**src/rtl/synch_rom_pkg.sv**
```systemverilog
// Purpose  : shared types and default widths for the synchronous ROM reader.
// Latency  : n/a (types only).
// Backpres.: n/a.
// Contents : rd_state_t burst FSM encoding; default ADDR_W/DATA_W/FIFO_DEPTH.
package synch_rom_pkg;

  localparam int DEF_ADDR_W     = 4;
  localparam int DEF_DATA_W     = 4;
  localparam int DEF_FIFO_DEPTH = 2;

  typedef enum logic [1:0] {
    IDLE  = 2'd0,
    READ  = 2'd1,
    DRAIN = 2'd2,
    DONE  = 2'd3
  } rd_state_t;

endpackage

```
**src/rtl/synch_rom_reader_if.sv**
```systemverilog
// Purpose  : bundles the burst command, ROM read port and output stream of the reader.
// Latency  : n/a (wires only).
// Backpres.: out_valid/out_ready stream; command side uses busy/done.
// Ports    : master = reader side, slave = ROM/consumer/controller side.
//            checksum exists only when RD_CHECKSUM_EN is defined.
interface synch_rom_reader_if #(
  parameter int ADDR_W = 4,
  parameter int DATA_W = 4
);
  logic              start;
  logic [ADDR_W-1:0] start_addr;
  logic [ADDR_W:0]   len;
  logic              busy;
  logic              done;
  logic              rom_en;
  logic [ADDR_W-1:0] rom_addr;
  logic [DATA_W-1:0] rom_data;
  logic [DATA_W-1:0] out_data;
  logic              out_valid;
  logic              out_ready;
`ifdef RD_CHECKSUM_EN
  logic [DATA_W-1:0] checksum;

  modport master (
    input  start, start_addr, len, rom_data, out_ready,
    output busy, done, rom_en, rom_addr, out_data, out_valid, checksum
  );
  modport slave (
    output start, start_addr, len, rom_data, out_ready,
    input  busy, done, rom_en, rom_addr, out_data, out_valid, checksum
  );
`else
  modport master (
    input  start, start_addr, len, rom_data, out_ready,
    output busy, done, rom_en, rom_addr, out_data, out_valid
  );
  modport slave (
    output start, start_addr, len, rom_data, out_ready,
    input  busy, done, rom_en, rom_addr, out_data, out_valid
  );
`endif
endinterface

```
**src/rtl/rd_fifo.sv**
```systemverilog
// Purpose  : DEPTH x W synchronous FIFO with occupancy count, head word shown combinationally.
// Latency  : push visible at head the cycle after the push.
// Backpres.: none internally; the writer must never push into a full FIFO unless popping.
// Ports    : clk, rst (async high), push/push_dat, pop, head, count.
module rd_fifo #(
  parameter int DEPTH = 2,
  parameter int W     = 4,
  parameter int CW    = $clog2(DEPTH + 1)
) (
  input  logic          clk,
  input  logic          rst,
  input  logic          push,
  input  logic [W-1:0]  push_dat,
  input  logic          pop,
  output logic [W-1:0]  head,
  output logic [CW-1:0] count
);

  localparam int PW = (DEPTH > 1) ? $clog2(DEPTH) : 1;

  logic [W-1:0]  mem [DEPTH];
  logic [PW-1:0] wptr, rptr;

  function automatic logic [PW-1:0] nxt(input logic [PW-1:0] p);
    return (p == PW'(DEPTH - 1)) ? '0 : p + PW'(1);
  endfunction

  always_ff @(posedge clk or posedge rst) begin
    if (rst) begin
      wptr  <= '0;
      rptr  <= '0;
      count <= '0;
    end else begin
      if (push) wptr <= nxt(wptr);
      if (pop)  rptr <= nxt(rptr);
      case ({push, pop})
        2'b10:   count <= count + CW'(1);
        2'b01:   count <= count - CW'(1);
        default: count <= count;
      endcase
    end
  end

  // Storage needs no reset: the count alone says which entries are live.
  always_ff @(posedge clk) begin
    if (push) mem[wptr] <= push_dat;
  end

  assign head = mem[rptr];

endmodule

```
**src/rtl/synch_rom_reader.sv**
```systemverilog
// Purpose  : streams a (start_addr, len) burst out of a registered-output ROM, in order.
// Latency  : start cycle 0, rom_en cycle 1, out_valid cycle 3; then 1 word/cycle.
// Backpres.: reads stop once FIFO_DEPTH words are buffered or in flight; no loss.
// Ports    : clk, rst (async high), bus (synch_rom_reader_if.master).
//            Optional RD_CHECKSUM_EN: bus.checksum = XOR of words popped in the burst.
module synch_rom_reader
  import synch_rom_pkg::*;
#(
  parameter int ADDR_W     = DEF_ADDR_W,
  parameter int DATA_W     = DEF_DATA_W,
  parameter int FIFO_DEPTH = DEF_FIFO_DEPTH
) (
  input  logic              clk,
  input  logic              rst,
  synch_rom_reader_if.master bus
);

  localparam int CW = $clog2(FIFO_DEPTH + 1);

  rd_state_t         state_q, state_d;
  logic [ADDR_W-1:0] addr_q;
  logic [ADDR_W:0]   remaining_q;
  logic              inflight_q;
  logic [CW-1:0]     count;
  logic              pop;
  logic              issue;
  logic              accept;
  logic [CW:0]       occupancy;

  assign pop    = bus.out_valid & bus.out_ready;
  assign accept = (state_q == IDLE) & bus.start;

  // Slots already committed after this cycle's pop; a new read may be
  // issued only if it still fits, so the FIFO can never overflow.
  assign occupancy = {1'b0, count} + (CW+1)'(inflight_q) - (CW+1)'(pop);
  assign issue     = (state_q == READ) && (remaining_q != '0) &&
                     (occupancy < (CW+1)'(FIFO_DEPTH));

  always_comb begin
    state_d = state_q;
    case (state_q)
      IDLE:  if (bus.start) state_d = (bus.len != '0) ? READ : DONE;
      READ:  if (issue && remaining_q == (ADDR_W+1)'(1)) state_d = DRAIN;
      // Leave as soon as the final word is being popped so done lands
      // in the cycle right after that pop.
      DRAIN: if (!inflight_q && (count == CW'(pop))) state_d = DONE;
      DONE:  state_d = IDLE;
      default: state_d = IDLE;
    endcase
  end

  always_ff @(posedge clk or posedge rst) begin
    if (rst) begin
      state_q     <= IDLE;
      addr_q      <= '0;
      remaining_q <= '0;
      inflight_q  <= 1'b0;
    end else begin
      state_q    <= state_d;
      inflight_q <= issue;
      if (accept && bus.len != '0) begin
        addr_q      <= bus.start_addr;
        remaining_q <= bus.len;
      end else if (issue) begin
        addr_q      <= addr_q + ADDR_W'(1);
        remaining_q <= remaining_q - (ADDR_W+1)'(1);
      end
    end
  end

  rd_fifo #(
    .DEPTH (FIFO_DEPTH),
    .W     (DATA_W),
    .CW    (CW)
  ) u_fifo (
    .clk      (clk),
    .rst      (rst),
    .push     (inflight_q),
    .push_dat (bus.rom_data),
    .pop      (pop),
    .head     (bus.out_data),
    .count    (count)
  );

  assign bus.rom_en    = issue;
  assign bus.rom_addr  = addr_q;
  assign bus.out_valid = (count != '0);
  assign bus.busy      = (state_q != IDLE);
  assign bus.done      = (state_q == DONE);

`ifdef RD_CHECKSUM_EN
  logic [DATA_W-1:0] checksum_q;

  always_ff @(posedge clk or posedge rst) begin
    if (rst)         checksum_q <= '0;
    else if (accept) checksum_q <= '0;
    else if (pop)    checksum_q <= checksum_q ^ bus.out_data;
  end

  assign bus.checksum = checksum_q;
`endif

endmodule

```
**src/flat_wrapper.sv**
```systemverilog
// flat-port wrapper written by rule: the top's interface ports become plain ports
module synch_rom_reader_flat import synch_rom_pkg::*;
#(
  parameter int ADDR_W     = DEF_ADDR_W,
  parameter int DATA_W     = DEF_DATA_W,
  parameter int FIFO_DEPTH = DEF_FIFO_DEPTH
)
  (clk, rst, bus_start, bus_start_addr, bus_len, bus_rom_data, bus_out_ready, bus_busy, bus_done, bus_rom_en, bus_rom_addr, bus_out_data, bus_out_valid);
  synch_rom_reader_if #(.ADDR_W(ADDR_W), .DATA_W(DATA_W)) bus_i ();
  input  logic clk;
  input  logic rst;
  input wire logic [$bits(bus_i.start)-1:0] bus_start;
  input wire logic [$bits(bus_i.start_addr)-1:0] bus_start_addr;
  input wire logic [$bits(bus_i.len)-1:0] bus_len;
  input wire logic [$bits(bus_i.rom_data)-1:0] bus_rom_data;
  input wire logic [$bits(bus_i.out_ready)-1:0] bus_out_ready;
  output wire logic [$bits(bus_i.busy)-1:0] bus_busy;
  output wire logic [$bits(bus_i.done)-1:0] bus_done;
  output wire logic [$bits(bus_i.rom_en)-1:0] bus_rom_en;
  output wire logic [$bits(bus_i.rom_addr)-1:0] bus_rom_addr;
  output wire logic [$bits(bus_i.out_data)-1:0] bus_out_data;
  output wire logic [$bits(bus_i.out_valid)-1:0] bus_out_valid;
  assign bus_i.start = bus_start;
  assign bus_i.start_addr = bus_start_addr;
  assign bus_i.len = bus_len;
  assign bus_i.rom_data = bus_rom_data;
  assign bus_i.out_ready = bus_out_ready;
  assign bus_busy = bus_i.busy;
  assign bus_done = bus_i.done;
  assign bus_rom_en = bus_i.rom_en;
  assign bus_rom_addr = bus_i.rom_addr;
  assign bus_out_data = bus_i.out_data;
  assign bus_out_valid = bus_i.out_valid;
  synch_rom_reader #(.ADDR_W(ADDR_W), .DATA_W(DATA_W), .FIFO_DEPTH(FIFO_DEPTH)) u_core (.clk(clk), .rst(rst), .bus(bus_i));
endmodule
```
**config.mk**
```make
export PLATFORM = ihp-sg13g2
export DESIGN_NAME = synch_rom_reader_flat
export DESIGN_NICKNAME = d
export VERILOG_FILES = /design/src/rtl/synch_rom_pkg.sv /design/src/rtl/synch_rom_reader_if.sv /design/src/rtl/rd_fifo.sv /design/src/rtl/synch_rom_reader.sv /design/src/flat_wrapper.sv
export SDC_FILE = /design/constraint.sdc
export NUM_CORES = 1
export LEC_CHECK = 0
export ABC_AREA = 1
export BUFFER_PORTS_ARGS = -buffer_cell sg13g2_buf_4
export CAP_MARGIN = 20
export CORE_UTILIZATION = 30
export DETAILED_ROUTE_END_ITERATION = 10
export PLACE_DENSITY = 0.47
export SLEW_MARGIN = 20
export SYNTH_ARGS = -nofsm -noshare
export SYNTH_HDL_FRONTEND = slang
export SYNTH_SLANG_ARGS = --single-unit
```
**constraint.sdc**
```tcl
create_clock -name clk -period 3.2 [get_ports clk]
set_clock_uncertainty 0.15 [all_clocks]
set_input_delay 0.16 -clock clk [delete_from_list [all_inputs] [get_ports clk]]
set_output_delay 0.16 -clock clk [all_outputs]
set_load 0.01 [all_outputs]
```
Word-level counts from Yosys, hierarchy flattened
Memories as Yosys holds them, arrays and structs flattened.
Index checks and enable logic that the tools add are counted.
W data, S select, Z words.
{"block": "word_totals", "ramBits": 8, "word_cells": 57, "input_bits": 17, "regBits": 16, "mem_count": 1, "output_inout_bits": 12, "latch_bits": 0, "mem_bits_ro": 0}
{"block": "op_classes", "div_mod_pow": 0, "n_eq_ne": 10, "bitwise": 2, "n_reduce_logical": 14, "mul": 0, "magnitude_cmp": 1, "add_sub_neg": 8, "n_mux": 14, "shift": 0}
{"name": "u_core.u_fifo.mem", "words": 2, "word_bits": 4, "rd": 1, "rd_ports_with_merged_regs": 0, "write_ports": 1, "line": "rd_fifo.sv:21", "text": "logic [W-1:0] mem [DEPTH];"}
{"op": "$mux W5", "n": 2}
{"op": "$reduce_bool A5 Y1", "n": 2}
{"op": "$mux W2", "n": 4}
{"op": "$mux W4", "n": 2}
{"op": "$pmux W2 S4", "n": 1}
{"op": "$reduce_bool A2 Y1", "n": 4}
{"op": "$eq A2 B2 Y1 const B", "n": 3}
{"op": "$eq A5 B1 Y1 const B", "n": 1}
{"op": "$logic_and A1 B1 Y1", "n": 5}
{"op": "$sub A5 B1 Y5 const B", "n": 1}
{"op": "$add A4 B1 Y4 const B", "n": 1}
{"op": "$eq A2 B1 Y1 const B", "n": 2}
{"op": "$mux W1", "n": 4}
{"op": "$ne A2 B2 Y1 const B", "n": 2}
{"op": "$pmux W2 S2", "n": 1}
{"op": "$add A2 B1 Y3", "n": 1}
{"op": "$lt A3 B2 Y1 const B", "n": 1}
{"op": "$reduce_and A3 Y1", "n": 1}
{"op": "$sub A3 B1 Y3", "n": 1}
{"op": "$add A1 B1 Y1 const B", "n": 2}
{"op": "$add A2 B1 Y2 const B", "n": 1}
{"op": "$and A1 B1 Y1", "n": 2}
{"op": "$eq A2 B1 Y1", "n": 1}
{"op": "$logic_not A2 Y1", "n": 1}
{"op": "3 further kinds", "n": 3}

Logic depth before layout (Yosys ltp)
Gate-level depths: netlist (run 1).
{"block": "depth", "word_depth": 8, "mapped_depth": 10, "ltp_nobuf": 9}

By module
Synthesis (run 1) repeated with hierarchy kept, for this count alone.
{"block": "unflattened", "hier_cells": 189, "area_unflattened_um2": 2643.6}
{"mod": "synch_rom_reader", "cells_each": 133, "seq_area_each_um2": 587.9, "instances": 1, "area_per_inst_um2": 1649.3}
{"mod": "rd_fifo", "cells_each": 56, "seq_area_each_um2": 587.9, "instances": 1, "area_per_inst_um2": 994.3}

Worst setup path after synthesis (run 1)
Ideal clock, no wire load.
{"block": "synth_path", "kind": "reg-to-reg", "from": "register u_core.remaining_q[0]", "to": "register u_core.remaining_q[2]", "stages_incl_launch_ff": 10, "required_ns": 2.927, "path_buffers": 1, "setup_ns": 0.123, "period_less_slack_ns": 1.131, "path_slack_ns": 2.069, "t_arrival_ns": 0.858, "cell_sequence": "dfrbpq_1 -> nor2_2 -> nand3_1 -> nor2_2 -> nor2_2 -> nand2_2 -> nand2_2 -> buf_8 -> nor2_2 -> a21oi_2"}
{"block": "synth_via", "elab_chain_cells": 4, "elab_cells_between_ends": 7, "cone_classes": "add/sub: 1; mux: 2; reduce/logical: 4"}
{"item": "start: declaration", "line": "synch_rom_reader.sv:22", "text": "logic [ADDR_W:0] remaining_q;"}
{"item": "start signal: assignment", "line": "synch_rom_reader.sv:63", "text": "remaining_q <= bus.len;"}
{"item": "start signal: assignment", "line": "synch_rom_reader.sv:66", "text": "remaining_q <= remaining_q - (ADDR_W+1)'(1);"}
{"item": "parallel branches: the longest is 4 deep, another holds $sub A5 B1 Y5"}
Several ways; the timed one is not identified. The select of a mux whose other input is x is not followed.
A chain may end at the register's enable or synchronous reset.

Final worst setup path (run 1)
{"block": "layout_path", "from": "register u_core.state_q[1]", "to": "register u_core.addr_q[1], in the netlist u_core.bus.rom_addr[1]"}
{"block": "layout_via", "elab_chain_cells": 4, "elab_cells_between_ends": 8, "cone_classes": "eq/ne: 1; mux: 1; bitwise: 1; reduce/logical: 5"}
{"item": "start: declaration", "line": "synch_rom_reader.sv:20", "text": "rd_state_t state_q, state_d;"}
{"item": "start signal: assignment", "line": "synch_rom_reader.sv:59", "text": "state_q <= state_d;"}
{"item": "$logic_not A2 Y1 or $eq A2 B1 Y1 (tied branches)", "line": "synch_rom_reader.sv:31, synch_rom_reader.sv:36"}
{"item": "$and A1 B1 Y1 or $logic_and A1 B1 Y1 (tied branches)", "line": "synch_rom_reader.sv:31, synch_rom_reader.sv:36"}
{"item": "$logic_and A1 B1 Y1 (on tied branches)", "line": "synch_rom_reader.sv:61, synch_rom_reader.sv:36"}
{"item": "$mux W4 or $reduce_bool A2 Y1 (tied branches)"}
{"item": "end signal: assignment", "line": "synch_rom_reader.sv:62", "text": "addr_q <= bus.start_addr;"}
{"item": "end signal: assignment", "line": "synch_rom_reader.sv:65", "text": "addr_q <= addr_q + ADDR_W'(1);"}
{"item": "end: declaration", "line": "synch_rom_reader.sv:21", "text": "logic [ADDR_W-1:0] addr_q;"}
Parallel ways exist; a longest one is shown, timed or not.

==> flow_metrics.py, run 1 <==
metrics = {
    "outcome": {
        "outcome": "finished, final reports clean",
    },
    "cells_and_area": {
        "fillers": 517,
        "synthToLayoutAreaGrowth_pct": 22.2,
        "layout-drive-gt1-share_pct": 26.3,
        "nets": 228,
        "diodes": 0,
    },
    "synth": {
        "yosys-top-cells-area": "dfrbpq_1 (47%), nand2_1 (7.0%), o21ai_1 (4.7%)",
        "synth_top_flop_cell": "dfrbpq_1",
        "synth_cells": 165,
        "synth-seq-cells": 24,
        "synth.largest_area_cell": "dfrbpq_1",
        "synthTopCellsByCount": "dfrbpq_1 (24), nand2_1 (24), inv_1 (19), o21ai_1 (13)",
        "synth-warning-count": 1,
        "synth_top_area_share_pct": 47.3,
        "synth_cell_types": 26,
        "syn_area_mm2": 0.00248,
        "synth.yosys.seq_area_share_pct": 47.3,
        "avgSynthCellArea_um2": 15.1,
    },
    "placed_design": {
        "gp_congestion": 0.487,
        "port_buffers": 28,
        "dp_hpwl_um": 3500,
    },
    "clock_network": {
        "cts_tree": "built",
        "clk_latency_ns": 0.19,
        "cts_buffers": 5,
        "path_clk_slew_ns": 0.05,
        "clock_sinks": 24,
        "cts_resized": 0,
        "postCtsHoldBufs": 1,
        "cts_setup_buffers": 0,
        "cts_root_buffer": "buf_4",
        "htreeDepth": 2,
        "clockBufferDepth": 2,
    },
    "setup_path": {
        "cp.arrival_ns": 1.45,
        "worst_setup_path_end_kind": "register",
        "regToRegStartpoint": "u_core.state_q[1]",
        "path_class": "register to register",
        "critPathLaunchType": "register",
        "cpMaxStageDelayCell": "nand3_1",
        "crit_buf_inv": 2,
        "startpoint": "u_core.state_q[1]",
        "cp.required_ns": 3.13,
        "max_stage_delay_ns": 0.27,
        "cpLargestDelayFamily": "simple AND/OR/NAND/NOR gates",
        "crit_fanout": 8,
        "crit_chain": "nor2_2 > nand3_1 > buf_1 > buf_1 > o21ai_1 > nand2_2 > nand2_2",
    },
    "min_path": {
        "worstHoldStart": "bus_rom_data[2]",
        "hold_class": "primary input to register",
    },
    "detailed_routing": {
        "drt_wl_total_um": 4390,
        "drtPass1Iterations": 4,
        "final_antenna_net_count": 0,
        "wire_per_inst_um": 21.0,
        "vias": 1138,
        "route.detailed.drc": 0,
        "via_per_inst": 5.44,
        "first_iter_violations": 77,
    },
    "timing": {
        "min_period_ns": 1.52,
        "tns_ns": 0,
        "max_freq_mhz": 656,
        "tightestPinTransition_ns": 0.260,
        "finalMaxSlewViolations": 0,
        "post-route-period-util_pct": 47.6,
        "setup_viol": 0,
        "rsz0062_at_grt": "no",
        "slew_headroom_pct": 89.6,
        "drv_fanout": 0,
        "timing_hold_violations_final": 0,
        "whs_ns": 0.00855,
    },
    "floorplan": {
        "rows": 23,
        "chipHeight_um": 126,
        "die_area_mm2": 0.0159,
        "start_util_pct": 31.5,
        "io_pins": 29,
        "die_w_um": 126,
        "core_area_mm2": 0.00789,
        "num_tap_cells": 0,
    },
    "global_route": {
        "grt_first_pass_wirelength_um": 7210,
        "antenna_found_initial": 0,
        "first_global_vias": 1246,
        "grt_util_all_layers_pct": 4.13,
        "grt_start_max_net_pins": 9,
        "grt_overflow": 0,
    },
    "power_and_ir_drop": {
        "leakage_nw": 319,
        "max-vdd-ir-drop_uv": 2810,
        "powerDensity_mw_per_mm2": 459,
    },
    "run": {
        "max-cap-violations": 0,
    },
}
-- per-stage QoR --
step / std cells / total power [mW] / utilization, % / worst slack (ns) / instance area, um^2
4_1_cts: 208 / 1.41 / 38.3 / 1.67 / 3020
5_1_grt: 209 / 1.50 / 38.5 / 1.56 / 3040
3_3_place_gp: 202 / 1.27 / 37.2 / 1.66 / 2930
6_report: 209 / 1.39 / 38.5 / 1.68 / 3040
2_1_floorplan: 172 / 1.09 / - / 2.07 / 2530
3_5_place_dp: 202 / 1.28 / 37.2 / 1.65 / 2930
-- per-layer routing --
metal	wire length, um	GRT usage, %
Metal2	2420	10.1
Metal3	1940	6.78
Metal4	31	0
Metal5	0	0
-- cell type report --
cell class | count | area [um^2] | area share, %
flip-flops and latches | 24 | 1180 | 38.7
clock buffers | 5 | 72.6 | 2.39
tie cells | 8 | 58.1 | 1.91
repair buffers | 35 | 475 | 15.7
multi-input cells | 117 | 1140 | 37.7
inverters | 20 | 111 | 3.65
-- layout by cell type (no fill, tap or decap) --
cell type	synthesis	layout
buf_4	1	33
nand2_1	24	24
dfrbpq_1	24	24
inv_1	19	19
o21ai_1	13	13
nor2_1	10	10
nand3_1	10	10
a21oi_1	9	9
nor2b_1	8	8
tiehi	1	8
nor2_2	7	7
nand2_2	7	7
a21oi_2	6	6
nand2b_1	6	6
buf_1	0	5
xor2_1	4	4
mux2_1	4	4
xnor2_1	3	3
dlygate4sd3_1	0	2
nand3b_1	1	1
inv_2	1	1
nor3_1	1	1
nor2b_2	1	1
nor4_1	1	1
nand4_1	1	1
and2_1	1	1
-- logic make-up after synthesis --
family	count (synthesis)	synth area share [%]
AOI/OAI and AO/OA	28	11.5
xor gates and xnor gates	7	4.09
buffers and inverters	23	6.36
other	1	0.292
DFF	24	47.3
muxes	4	2.92
and+or+nand+nor	78	27.5
-- sequential cells by signal, indices dropped and copies added, names as in the netlist --
signal               flops
u_core.u_fifo.wptr       1
u_core.state_q           2
u_core.u_fifo.rptr       1
u_core.u_fifo.mem        8
u_core.bus.rom_addr      4
u_core.u_fifo.count      2
u_core.remaining_q       5
u_core.inflight_q        1
-- worst register-to-register path: cells and delay by family (launching register included) --
family / cells / stage delay (ns)
compound gates: 1 / 0.15
buf+inv: 2 / 0.39
flops: 1 / 0.23
simple gates: 4 / 0.49
-- path summary, 6_finish.rpt --
path                                      endpoint  slack (ns)  cells past startpoint
min reg2reg                u_core.u_fifo.mem[0][2]        0.14                      2
min in group asynchronous   u_core.u_fifo.count[1]        0.13                      2
max                         u_core.bus.rom_addr[1]        1.68                      7
min                        u_core.u_fifo.mem[1][2]       0.009                      3
max in group asynchronous    u_core.remaining_q[4]        2.32                      4
max reg2reg                 u_core.bus.rom_addr[1]        1.68                      7
-- where the power goes --
group | total [mW] | internal (mW) | switching, mW
Combinational | 0.566 | 0.280 | 0.286
Sequential | 0.702 | 0.616 | 0.0863
Clock | 0.124 | 0.0577 | 0.0659
Total | 1.39 | 0.954 | 0.438
(Power assumes the default switching activity.)
==> run 2: changes to the inputs <==
PLACE_DENSITY = 0.49   (was 0.47)
clock period = 1.29 ns   (was 3.2 ns; I/O delays follow)
==> flow_metrics.py, run 2 (synthesis gave the netlist of run 1 again) <==
metrics = {
    "outcome": {
        "outcome": "complete, but fails checks",
        "violations": "hold timing",
    },
    "detailed_routing": {
        "drtPass1Iterations": 4,
        "route.detailed.drc": 0,
        "drt_wl_total_um": 4640,
        "wire_per_inst_um": 19.9,
        "first_iter_violations": 73,
        "vias": 1193,
        "final_antenna_net_count": 0,
        "via_per_inst": 5.12,
    },
    "timing": {
        "max_freq_mhz": 838,
        "timing_hold_violations_final": 1,
        "tightestPinTransition_ns": 0.216,
        "drv_fanout": 0,
        "setup_viol": 0,
        "post-route-period-util_pct": 92.5,
        "slew_headroom_pct": 91.4,
        "whs_ns": -0.00514,
        "finalMaxSlewViolations": 0,
        "min_period_ns": 1.19,
    },
    "clock_network": {
        "cts_root_buffer": "buf_4",
        "clk_latency_ns": 0.19,
        "htreeDepth": 2,
        "path_clk_slew_ns": 0.05,
        "cts_tree": "built",
        "cts_buffers": 5,
        "clock_sinks": 24,
        "clockBufferDepth": 2,
    },
    "floorplan": {
        "start_util_pct": 31.5,
        "rows": 23,
        "die_area_mm2": 0.0159,
        "core_area_mm2": 0.00789,
        "io_pins": 29,
        "num_tap_cells": 0,
        "chipHeight_um": 126,
        "die_w_um": 126,
    },
    "run": {
        "max-cap-violations": 0,
    },
    "cells_and_area": {
        "mostFrequentLayoutCells": "buf_4 (34), nand2_1 (24), dfrbpq_1 (22), inv_1 (17)",
        "final_common_cell": "buf_4",
        "largest_reg_flops": 8,
        "nets": 252,
        "diodes": 0,
        "postLayoutCoreUtil_pct": 42.8,
        "top_register": "u_core.u_fifo.mem",
        "layout-drive-gt1-share_pct": 29.2,
        "synthToLayoutAreaGrowth_pct": 35.9,
    },
    "setup_path": {
        "path_class": "register to output pin",
        "cp.required_ns": 1.08,
        "crit_fanout": 5,
        "worst_setup_path_end_kind": "output pin",
        "cp.arrival_ns": 0.98,
        "critPathLaunchType": "register",
        "rrSetupSlack_ns": 0.1,
    },
    "global_route": {
        "first_global_vias": 1304,
        "grt_first_pass_wirelength_um": 7750,
        "grt_overflow": 0,
        "antenna_found_initial": 0,
        "grt_start_max_net_pins": 9,
        "grt_util_all_layers_pct": 4.34,
    },
    "power_and_ir_drop": {
        "leakage_nw": 303,
        "p_sw_mw": 1.14,
        "powerDensity_mw_per_mm2": 1090,
        "seqPwrFrac_pct": 46.9,
        "p_int_mw": 2.55,
        "pwr-share-clk_pct": 8.2,
        "p_sw_share_pct": 30.9,
        "finalPower_mw": 3.69,
        "share_comb_of_total_power_pct": 44.8,
        "max-vdd-ir-drop_uv": 6460,
    },
    "min_path": {
        "hold_class": "primary input to register",
    },
    "placed_design": {
        "dp_hpwl_um": 3680,
        "gp_congestion": 0.524,
        "port_buffers": 28,
    },
}
-- run 2: stage by stage --
step                      worst slack [ns]  std cells  instance area (um^2)  hold slack (ns)  TNS [ns]
final                               0.0971        233                  3380         -0.00514         0
after floorplan                      0.159        172                  2530           0.0387         0
after global routing              -0.00609        233                  3380          0.00948  -0.00609
after global placement              0.0890        209                  3010            0.108         0
after CTS                           0.0285        226                  3300          0.00279         0
after detailed placement            0.0443        209                  3010            0.112         0
-- run 2: area by class of cell --
cell class | instances | area (um^2)
Clock buffer | 5 | 72.6
Fill cell | 497 | 4510
Inverter | 20 | 114
Multi-Input combinational cell | 117 | 1160
Sequential cell | 24 | 1180
Tie cell | 8 | 58.1
Timing Repair Buffer | 59 | 793
-- run 2: routing by layer --
metal	wire (um)	global-route usage, %
Metal3	2010	6.96
Metal4	41	0
Metal2	2590	10.9
Metal5	3	0
-- run 2: path summary, 6_finish.rpt --
check / from / to / cells past startpoint
max: u_core.state_q[0] / bus_rom_en / 6
min: bus_out_ready / u_core.u_fifo.count[1] / 4
max reg2reg: u_core.state_q[0] / u_core.remaining_q[4] / 8
min reg2reg: u_core.u_fifo.mem[1][2] / u_core.u_fifo.mem[1][2] / 2
max in group asynchronous: rst / u_core.bus.rom_addr[3] / 3
min in group asynchronous: rst / u_core.u_fifo.count[1] / 2
-- run 2: repair_timing --
| action | CTS | global route |
|---|---|---|
| setup buffers | 0 | 7 |
| gates resized for setup | 5 | 6 |
| pin swaps | 0 | 5 |
| setup endpoints to repair | 1 | 10 |
| hold buffers | 13 | 0 |
| endpoints found under the hold margin | 17 | 0 |
-- run 2: worst max-delay path, cell delays in order (launching register included) --
cell and delay, ns:
dfrbpq_1 0.23, nor2b_2 0.14, nand2_1 0.08, nor2_2 0.08
nand2_2 0.10, inv_2 0.06, buf_4 0.10
-- run 2: power groups by stage --
stage                     sequential (mW)  clock, mW  combinational, mW
final                                1.73      0.304               1.66
after global placement               1.73          0               1.50
after CTS                            1.73      0.321               1.60
after detailed placement             1.74          0               1.54
after global routing                 1.77      0.343               1.85
after floorplan                      1.71          0               1.00
